--- src/rtl/branch_redirect_ctrl.sv ---
// Branch redirect sequencer: computes the taken target in EX, issues a registered PC redirect to IF,
// flushes IF/ID and ID/EX and holds EX until IF accepts. Define BRANCH_PERF_EN to add perf counters.
module branch_redirect_ctrl #(
    parameter int XLEN   = 32,
    parameter int PERF_W = 32
) (
    input  logic            clk,
    input  logic            rst,
    input  logic            ex_valid,
    input  logic            ex_stall,
    input  logic            ex_is_branch,
    input  logic [3:0]      ex_branch_type,
    input  logic [XLEN-1:0] ex_pc,
    input  logic [XLEN-1:0] ex_imm,
    input  logic [XLEN-1:0] ex_rs1,
    input  logic            fetch_ready,
    output logic            redirect_valid,
    output logic [XLEN-1:0] redirect_pc,
    output logic            flush_if_id,
    output logic            flush_id_ex,
    output logic            ex_hold,
    output logic            misalign_exc,
    output logic [XLEN-1:0] misalign_addr
`ifdef BRANCH_PERF_EN
    ,
    output logic [PERF_W-1:0] perf_branches,
    output logic [PERF_W-1:0] perf_redirects
`endif
);

    // state    | meaning
    // IDLE     | watching EX for a taken control transfer
    // REDIRECT | redirect presented to IF, front end flushed, EX held until fetch_ready
    localparam logic [0:0] ST_IDLE     = 1'b0;
    localparam logic [0:0] ST_REDIRECT = 1'b1;

    logic [0:0]      state;
    logic            br_jal;
    logic            br_jalr;
    logic            br_btype;
    logic            taken;
    logic            aligned;
    logic [XLEN-1:0] target;
    logic            unused_auipc;

    assign br_jal   = ex_branch_type[2];
    assign br_jalr  = ex_branch_type[1];
    assign br_btype = ex_branch_type[0];

    // auipc shares the resolver vector but never changes control flow
    assign unused_auipc = ex_branch_type[3];

    assign taken = ex_valid & ~ex_stall & (br_jal | br_jalr | br_btype);

    always_comb begin
        target = ex_pc + ex_imm;
        if (br_jalr) begin
            target = (ex_rs1 + ex_imm) & {{(XLEN-1){1'b1}}, 1'b0};
        end
    end

    assign aligned = (target[1:0] == 2'b00);

    always_ff @(posedge clk) begin
        if (rst) begin
            state         <= ST_IDLE;
            redirect_pc   <= '0;
            misalign_exc  <= 1'b0;
            misalign_addr <= '0;
        end else begin
            misalign_exc <= 1'b0;
            case (state)
                ST_IDLE: begin
                    if (taken) begin
                        if (aligned) begin
                            state       <= ST_REDIRECT;
                            redirect_pc <= target;
                        end else begin
                            misalign_exc  <= 1'b1;
                            misalign_addr <= target;
                        end
                    end
                end
                ST_REDIRECT: begin
                    // EX content is wrong-path here, so only the IF handshake matters
                    if (fetch_ready) begin
                        state <= ST_IDLE;
                    end
                end
                default: state <= ST_IDLE;
            endcase
        end
    end

    // All four control outputs are the state flop itself, hence registered and glitch-free
    assign redirect_valid = (state == ST_REDIRECT);
    assign flush_if_id    = (state == ST_REDIRECT);
    assign flush_id_ex    = (state == ST_REDIRECT);
    assign ex_hold        = (state == ST_REDIRECT);

`ifdef BRANCH_PERF_EN
    always_ff @(posedge clk) begin
        if (rst) begin
            perf_branches  <= '0;
            perf_redirects <= '0;
        end else if (state == ST_IDLE) begin
            if (ex_valid & ~ex_stall & ex_is_branch) begin
                perf_branches <= perf_branches + 1'b1;
            end
            if (taken & aligned) begin
                perf_redirects <= perf_redirects + 1'b1;
            end
        end
    end
`else
    logic [PERF_W-1:0] unused_perf;
    assign unused_perf = {PERF_W{ex_is_branch}};
`endif

endmodule

--- config.mk ---
export PLATFORM = asap7
export DESIGN_NAME = branch_redirect_ctrl
export DESIGN_NICKNAME = d
export VERILOG_FILES = /design/src/rtl/branch_redirect_ctrl.sv
export SDC_FILE = /design/constraint.sdc
export NUM_CORES = 1
export LEC_CHECK = 0
export ABC_AREA = 0
export BUFFER_PORTS_ARGS = -buffer_cell BUFx2_ASAP7_75t_R
export CAP_MARGIN = 25
export CELL_PAD_IN_SITES_DETAIL_PLACEMENT = 0
export CELL_PAD_IN_SITES_GLOBAL_PLACEMENT = 1
export CORE_ASPECT_RATIO = 1.5
export CORE_MARGIN = 2.5
export CORE_UTILIZATION = 49
export CORNER = BC
export DETAILED_ROUTE_END_ITERATION = 16
export PLACE_DENSITY = 0.88
export SLEW_MARGIN = 20
export SYNTH_ARGS = -nofsm -noshare
export SYNTH_HDL_FRONTEND = slang
export SYNTH_SLANG_ARGS = --single-unit
--- constraint.sdc ---
# times in ps, capacitances in fF
create_clock -name clk -period 432 [get_ports clk]
set_clock_uncertainty 10 [all_clocks]
set_input_delay 21.6 -clock clk [delete_from_list [all_inputs] [get_ports clk]]
set_output_delay 21.6 -clock clk [all_outputs]
set_load 5 [all_outputs]
# Word level (Yosys, flattened, before mapping)

Index checks and enable logic that the tools add are counted.

Bits in registers: 66
Input bits: 106

Add/sub/neg operators: 2
Multiplexer cells: 6
Bitwise gates (word level): 8
Reduce and logical (&&, ||, !) cells: 4

Operators with widths:

| operator                           | number |
|---|---|
| adder 32 bit                       | 2 |
| two-way mux 32 bit                 | 1 |
| AND reduction 3 bit                | 2 |
| two-way mux 1 bit                  | 4 |
| NOT 1 bit                          | 4 |
| OR reduction 3 bit                 | 1 |
| bitwise AND 1 bit                  | 2 |
| logical NOT 2 bit                  | 1 |
| bitwise OR 1 bit                   | 2 |
| one-hot mux 1 bit (2 select lines) | 1 |

# Logic depth before layout (Yosys ltp)

Gate-level depths: netlist of run 1.

Word-level depth: 6
Mapped depth: 11

# Least setup slack after synthesis of run 1

Ideal clock, no wire load.

Path kind: input-to-reg
Start point: input ex_imm[1]
End point: register misalign_addr[26]
Arrival: 263.9 ps
Data required time: 413.2 ps
Slack: 149.3 ps
Cell stages on the path: 11
Buffers on the path: 0
Cells stage by stage: INVx1 FAx1 MAJx2 MAJx2 AO32x1 AO211x2 AND3x4 OA21x2 OR3x2 AND5x1 OR3x2

Word-level cells in the longest chain between the ends: 5

RTL lines:

| element                         | line   | source |
|---|---|---|
| from (decl)                     | 14     | `input logic [XLEN-1:0] ex_imm,` |
| adder 32 bit (on tied branches) | 56, 58 |  |
| two-way mux 32 bit (*)          | 57     | `if (br_jalr) begin` |
| logical NOT 2 bit               | 62     | `assign aligned = (target[1:0] == 2'b00);` |
| NOT 1 bit (no line)             | --     |  |
| AND reduction 3 bit (no line)   | --     |  |
| to (signal assigned)            | 80     | `misalign_addr <= target;` |
| to (decl)                       | 23     | `output logic [XLEN-1:0] misalign_addr` |

Every way passes the cells marked *; elsewhere a longest branch is shown, timed or not.
A chain may end at the register's enable or synchronous reset.

# Worst setup path in the final report of run 1

Start point: register state, in the netlist ex_hold
End point: register misalign_addr[26]

Word-level cells in the longest chain between the ends: 2

RTL lines:

| element                       | line | source |
|---|---|---|
| from (decl)                   | 37   | `logic [0:0] state;` |
| from (signal assigned)        | 66   | `state <= ST_IDLE;` |
| from (signal assigned)        | 76   | `state <= ST_REDIRECT;` |
| from (signal assigned)        | 87   | `state <= ST_IDLE;` |
| NOT 1 bit                     | --   |  |
| AND reduction 3 bit (no line) | --   |  |

Every way passes these cells.

==> impl_results.md, run 1 <==
- Outcome: finished clean
- CTS root buffer: BUFx4
- Number of diodes: 0
- Total GRT Usage: roughly 9%
- Worst r2r path cells: 7
- Yosys top cell by area: DFFHQNx1
- Hold Fails Final Rpt: 0
- CTS tree: built
- Critical register-to-register path endpoint: misalign_addr[26]$_SDFFE_PP0P_
- Fin crit share: between 70 and 80%
- Grt ovf: 0
- Share of cells above drive strength 1: 49.2%
- Pins Over Slew Limit: 0
- Num Clock Sinks: 66
- Slew @ Worst Pin: 147 ps
- Hold WC Path Type: primary input to flip-flop
- Port Buffers: roughly 170
- H-Tree Depth: 3
- Count of cell types in the netlist: 45
- Number of remaining DRC errors: 0
- DPL Wire Length: around 3100 um
- Rel. slew slack: between 50% and 60%
- ANT nets after route: 0
- Cell count of the worst hold path: 3
- Vias per cell: between 7 and 8
- Initial drt markers: 373
- Core area: between 200 and 300 um2
- Largest cells by area after synthesis: DFFHQNx1 14%, XOR2x2 9.5%, AND2x2 7.1%, AO21x1 7.1%, OA211x2 5.2%
- CTS Buf Count: 9
- Die ar.: about 470 um2
- RSZ-0062 raised after global routing: no
- Die width: around 19 um
- First-pass GRT wire length: 5450 um
- Post-Synthesis Cells: between 1k and 1.5k
- Initial core utilization: around 50%
- Routability cong.: approximately 0.59
- Crit path required time: 463 ps
- R2R setup slack: 120 ps
- WL per Instance: 2.58 um
- Layout Cells excl Fill: 1,427
- CP arrival: roughly 340 ps
- Register area share after synthesis: between 10% and 20%
- Area Growth Syn to Fin: 9.21%
- Leakage: 102 nW
- Max Root-Sink Buffers: 2
- CP Class: flip-flop to flip-flop
- Final setup fails: 0
- CP Capture Type: flip-flop
- Worst Hold Path EP: misalign_addr[1]$_SDFFE_PP0P_
- Final WL: around 3700 um
- Seq cells post-synth: 66
- Post-route minimum period: roughly 310 ps
- Avg Synthesized Cell Area: ~0.11 um2
- Post-CTS Setup Bufs: 0
- Power per cell area: about 6900 nW/um2
- Fmax: ~3200 MHz
- Vias in the first global route: approximately 10k
- CP max FO: 18
- Yosys top cell area share: 14.3%
- RR Startpoint: ex_hold$_SDFF_PP0_
- Mapped Nets: approximately 1.3k
- Reg clk slew, reported paths: between 15 and 20 ps
- TNS Setup: 0 ps
- Critical path launch point type: flip-flop
- Core Util, Final: 54.6%
- Ys Warns: 1
- Mapped cell area: approximately 130 um2
- Most common cell after layout, fill and taps aside: BUFx2
- IO Pins: approximately 180
- Num rows: 74
- Nets@finish: 1,382
- Maximum number of pins on one net before global-route repair: 48
- Clock Latency Late Sink: ~50 ps
- Placed insts: 1,408
- Hold Crit Start: rst
- First-pass detailed-route iteration total: 4
- Die Y-Extent: approximately 25 um
- Via count: between 10k and 15k
- VDD IR max: around 2200 uV
- Number of max-cap violations: 0
- Commonest non-fill, non-tap cells in the layout: 175 x BUFx2, 112 x INVx1, 110 x AND2x2, 110 x AO21x1, 80 x XOR2x2
==> synthesized netlist by cell type, drive strengths merged <==
| master | number |
|---|---|
| AOI21 | 15 |
| AO211 | 11 |
| FA | 2 |
| INV | 112 |
| OAI21 | 14 |
| AOI211 | 3 |
| AO221 | 38 |
| NAND2 | 30 |
| AND3 | 60 |
| AND2 | 110 |
| OA21 | 24 |
| MAJ | 40 |
| AO33 | 2 |
| NOR3 | 2 |
| OA22 | 5 |
| AO31 | 19 |
| AND5 | 6 |
| NAND3 | 6 |
| AO32 | 12 |
| OR4 | 6 |
| AOI221 | 2 |
| AO22 | 7 |
| DFFHQN | 66 |
| XOR2 | 83 |
| AOI22 | 1 |
| OR2 | 27 |
| AND4 | 49 |
| OR3 | 74 |
| AO21 | 111 |
| OA31 | 2 |
| OA211 | 60 |
| XNOR2 | 31 |
| BUF | 97 |
| NOR2 | 49 |
==> where the power goes <==
part	leakage [nW]	internal (W)	total, W	switching, W
clock	2.18	0.000142	0.000239	0.0000975
sequential	10.8	0.000253	0.000261	0.00000729
combinational	88.5	0.000254	0.000522	0.000268
==> per-stage QoR <==
| stage | hold slack (ps) | power [W] | cell area, um2 | setup WS [ps] |
|---|---|---|---|---|
| after CTS | 0.315 | 0.00102 | 147 | 125 |
| final | 2.33 | 0.00102 | 147 | 120 |
| after detailed placement | 31.7 | 0.000791 | 145 | 90.8 |
| after global placement | 31.2 | 0.000788 | 144 | 90.9 |
| after global routing | 1.01 | 0.00105 | 147 | 112 |
| after floorplan | 21.3 | 0.000710 | 135 | 149 |
==> timing repair <==
action                    4_1_cts  5_1_grt
resized for setup               0        0
hold buffers                    3        0
hold endpoints to repair        3        0
==> metal layers <==
metal  vias to the layer above  share of wire (%)  GRT usage, %  routed length [um]
M3                         656                 52          19.9                1910
M7                           -                  0             0                   0
M1                        4362                  -             -                   -
M4                         126                9.8          3.38                 359
M5                           0                6.0          3.75                 221
M2                        6004                 32          16.9                1190
M6                           0                  0             0                   0
==> area by class of cell <==
class                   instances  area [um2]
clock buffers                  14        2.26
clock inverters                 2       0.219
fillers                      1590         122
inverters                     112        4.90
multi-input cells             901         103
flip-flops and latches         66        19.2
well taps                     148        4.32
repair buffers                184        13.8
==> cell families after synthesis <==
family,share of synthesized area [%]
AO/OA/AOI/OAI,29.7
XOR/XNOR,13.6
adder cells (fa/ha/maj),4.20
flip-flops,14.3
buffers and inverters,9.68
AND/OR/NAND/NOR,28.6
==> flip-flops by register name (all words and copies together), names as in the netlist <==
name / count
misalign_exc: 1
misalign_addr: 32
redirect_pc: 32
ex_hold: 1
==> worst max-delay path, cell delays in order (launching register included) <==
cell,delay (ps)
DFFHQNx1,46
AND4x1,46
INVx1,10
OR3x1,45
NAND2x1,61
BUFx3,32
AND5x1,31
OR3x2,13
==> worst max path at each step <==
stage / end / start / slack, ps / cells past startpoint
after floorplan: misalign_addr[26]$_SDFFE_PP0P_ / ex_imm[1] / 149 / 11
after global placement: misalign_addr[13]$_SDFFE_PP0P_ / ex_branch_type[1] / 91 / 10
after detailed placement: misalign_addr[13]$_SDFFE_PP0P_ / ex_branch_type[1] / 91 / 10
after CTS: misalign_addr[26]$_SDFFE_PP0P_ / ex_hold$_SDFF_PP0_ / 125 / 7
after global routing: misalign_addr[26]$_SDFFE_PP0P_ / ex_hold$_SDFF_PP0_ / 112 / 7
final: misalign_addr[26]$_SDFFE_PP0P_ / ex_hold$_SDFF_PP0_ / 120 / 7
No activity file was read; power rests on OpenSTA's default activity.
==> run 2, diff against run 1 <==
--- a/config.mk
+++ b/config.mk
@@ -12,10 +12,10 @@
 export CELL_PAD_IN_SITES_GLOBAL_PLACEMENT = 1
 export CORE_ASPECT_RATIO = 1.5
 export CORE_MARGIN = 2.5
-export CORE_UTILIZATION = 49
+export CORE_UTILIZATION = 45
 export CORNER = BC
 export DETAILED_ROUTE_END_ITERATION = 16
-export PLACE_DENSITY = 0.88
+export PLACE_DENSITY = 0.82
 export SLEW_MARGIN = 20
 export SYNTH_ARGS = -nofsm -noshare
 export SYNTH_HDL_FRONTEND = slang
==> constraint.sdc (replaced) <==
# times in ps, capacitances in fF
create_clock -name clk -period 330 [get_ports clk]
set_clock_uncertainty 10 [all_clocks]
set_input_delay 16.5 -clock clk [delete_from_list [all_inputs] [get_ports clk]]
set_output_delay 16.5 -clock clk [all_outputs]
set_load 5 [all_outputs]
==> run 2 against run 1 <==
  * Global-route usage is 0.31 points lower
  * Clock-buffer cell count shrank 3
  * Register-to-register slack worse by 57 ps
  * Total power is 30% higher
  * Critical path depth grew 1
  * Sequential power grew 31%
  * Largest cell class unchanged
  * Largest power group unchanged
  * Highest routed layer unchanged
==> impl_results.md, run 2 (same netlist as run 1, synthesis figures left out) <==
- CP Capture Type: flip-flop (unchanged)
- Final setup fails: 0 (unchanged)
- CTS Buf Count: 9 (unchanged)
- Hold WC Path Type: primary input to flip-flop (unchanged)
- CP arrival: 298 ps (was 343 ps)
- CP delay by family, top: simple AND/OR/NAND/NOR gates (unchanged)
- Leakage: 103 nW (was 102 nW)
- DPL Wire Length: 3200 um (was 3070 um)
- Initial drt markers: 240 (was 373)
- Crit path required time: 360 ps (was 463 ps)
- WL per Instance: 2.64 um (was 2.58 um)
- Fmax: 3740 MHz (was 3200 MHz)
- Placed insts: 1,419 (was 1,408)
- Die Y-Extent: 26.2 um (was 25.3 um)
- Outcome: finished clean (unchanged)
- Num Clock Sinks: 66 (unchanged)
- Post-route minimum period: 267 ps (was 312 ps)
- Hold Crit Start: ex_imm[23] (was rst)
- First-pass GRT wire length: 5550 um (was 5450 um)
- Port Buffers: 172 (unchanged)
- Grt ovf: 0 (unchanged)
- H-Tree Depth: 3 (unchanged)
- Critical register-to-register path endpoint: misalign_addr[27]$_SDFFE_PP0P_ (was misalign_addr[26]$_SDFFE_PP0P_)
- ANT nets after route: 0 (unchanged)
- Area Growth Syn to Fin: 10.3% (was 9.21%)
- CP Class: flip-flop to flip-flop (unchanged)
- Cell count of the worst hold path: 3 (unchanged)
- CTS tree: built (unchanged)
- Vias in the first global route: 10.1k (about the same)
- Initial core utilization: 46.0% (was 50.0%)
- Most common cell after layout, fill and taps aside: BUFx2 (unchanged)
- Total power: 0.00132 W (was 0.00102 W)
- Number of remaining DRC errors: 0 (unchanged)
- Critical path launch point type: flip-flop (unchanged)
- Top Registers: misalign_addr (32), redirect_pc (32) (unchanged)
- Num rows: 77 (was 74)
- Final WL: 3810 um (was 3680 um)
- Worst r2r path cells: 8 (was 7)
- Post-CTS resize count: 0 (unchanged)
- Rel. slew slack: 49.2% (was 54.0%)
- Via count: 11.1k (about the same)
- Nets@finish: 1,396 (was 1,382)
- TNS Setup: 0 ps (unchanged)
- CTS root buffer: BUFx4 (unchanged)
- IO Pins: 175 (unchanged)
- Commonest non-fill, non-tap cells in the layout: 183 x BUFx2, 112 x INVx1, 110 x AND2x2, 110 x AO21x1, 80 x XOR2x2 (was 175 x BUFx2, 112 x INVx1, 110 x AND2x2, 110 x AO21x1, 80 x XOR2x2)
- Reg clk slew, reported paths: 20 ps (about the same)
- Max Root-Sink Buffers: 2 (unchanged)
- RSZ-0062 raised after global routing: no (unchanged)
- Total GRT Usage: 8.78% (was 9.09%)
- Worst Hold Path EP: misalign_addr[23]$_SDFFE_PP0P_ (was misalign_addr[1]$_SDFFE_PP0P_)
- Die ar.: 501 um2 (was 470 um2)
- Routability cong.: 0.583 (was 0.593)
- Hold Buf Count CTS: 10 (was 3)
- VDD IR max: 2960 uV (was 2200 uV)
- Clock Latency Late Sink: 49 ps (about the same)
- Slew @ Worst Pin: 163 ps (was 147 ps)
- Post-CTS Setup Bufs: 0 (unchanged)
- Worst path max stage delay: 46 ps (was 61 ps)
- Power per cell area: 8900 nW/um2 (was 6940 nW/um2)
- Slowest cell on crit path: DFFHQNx1 (was NAND2x1)
- First-pass detailed-route iteration total: 4 (unchanged)
- Maximum number of pins on one net before global-route repair: 71 (was 48)
- Number of diodes: 0 (unchanged)
- Share of cells above drive strength 1: 49.7% (was 49.2%)
- Hold Fails Final Rpt: 0 (unchanged)
- Critical Path Stages: 8 (was 7)
- Layout Cells excl Fill: 1,447 (was 1,427)
- Hold WS: 1.74 ps (was 2.33 ps)
- Core area: 293 um2 (was 270 um2)
- R2R setup slack: 63 ps (was 120 ps)
- Number of max-cap violations: 0 (unchanged)
- Vias per cell: 7.70 (was 7.81)
- RR Startpoint: ex_hold$_SDFF_PP0_ (unchanged)
- CP max FO: 33 (was 18)
- Fin crit share: 81.0% (was 72.3%)
- Pins Over Slew Limit: 0 (unchanged)
- Die width: 19.1 um (was 18.5 um)
- Crit-path cells: AND4x1, INVx1, OR3x1, NAND2x1, BUFx6f, AND3x1, AO33x2, AO211x2 (was AND4x1, INVx1, OR3x1, NAND2x1, BUFx3, AND5x1, OR3x2)
- Crit path buffers/inverters: 2 (unchanged)
==> run 2: area by class of cell <==
type                       count  area [um2]
timing repair buffer         198        15.1
tap                          154        4.49
clock inverter                 5       0.671
clock buffer                  11        1.79
multi-input combinational    901         103
inverter                     112        4.90
sequential                    66        19.2
fill                        1736         144
==> run 2: per-layer routing <==
layer / global-route usage, % / routed length, um
M6: 0 / 0
M5: 2.29 / 155
M4: 3.36 / 359
M3: 20.4 / 2040
M2: 16.1 / 1260
M7: 0 / 0
==> run 2: where the power goes <==
group / total, W / internal (W) / switching, W / leakage, nW
Clock: 0.000292 / 0.000156 / 0.000136 / 1.95
Sequential: 0.000342 / 0.000332 / 0.00000998 / 10.8
Combinational: 0.000690 / 0.000336 / 0.000354 / 89.8
Total: 0.00132 / 0.000824 / 0.000500 / 103
==> run 2: through the flow <==
| step | utilization [%] | setup slack, ps | area, um2 |
|---|---|---|---|
| final | 50.8 | 62.9 | 149 |
| after global routing | 50.8 | 56.9 | 149 |
| after CTS | 50.6 | 67.8 | 148 |
| after detailed placement | 49.5 | 20.1 | 145 |
| after global placement | 49.5 | 21.4 | 145 |
| after floorplan | - | 52.4 | 135 |
==> run 2: tightest hold or removal path, cell delays in order <==
cell and delay (ps):
BUFx2 21, AND4x1 15, OR3x1 19
==> run 2: worst max-delay path by stage <==
| stage | from | endpoint | slack (ps) |
|---|---|---|---|
| after CTS | ex_hold$_SDFF_PP0_ | misalign_addr[27]$_SDFFE_PP0P_ | 68 |
| final | ex_hold$_SDFF_PP0_ | misalign_addr[27]$_SDFFE_PP0P_ | 63 |
| after global routing | ex_hold$_SDFF_PP0_ | misalign_addr[27]$_SDFFE_PP0P_ | 57 |
| after floorplan | ex_imm[1] | misalign_addr[26]$_SDFFE_PP0P_ | 52 |
| after global placement | ex_imm[1] | redirect_pc[30]$_SDFFE_PP0P_ | 21 |
| after detailed placement | ex_imm[1] | redirect_pc[30]$_SDFFE_PP0P_ | 20 |
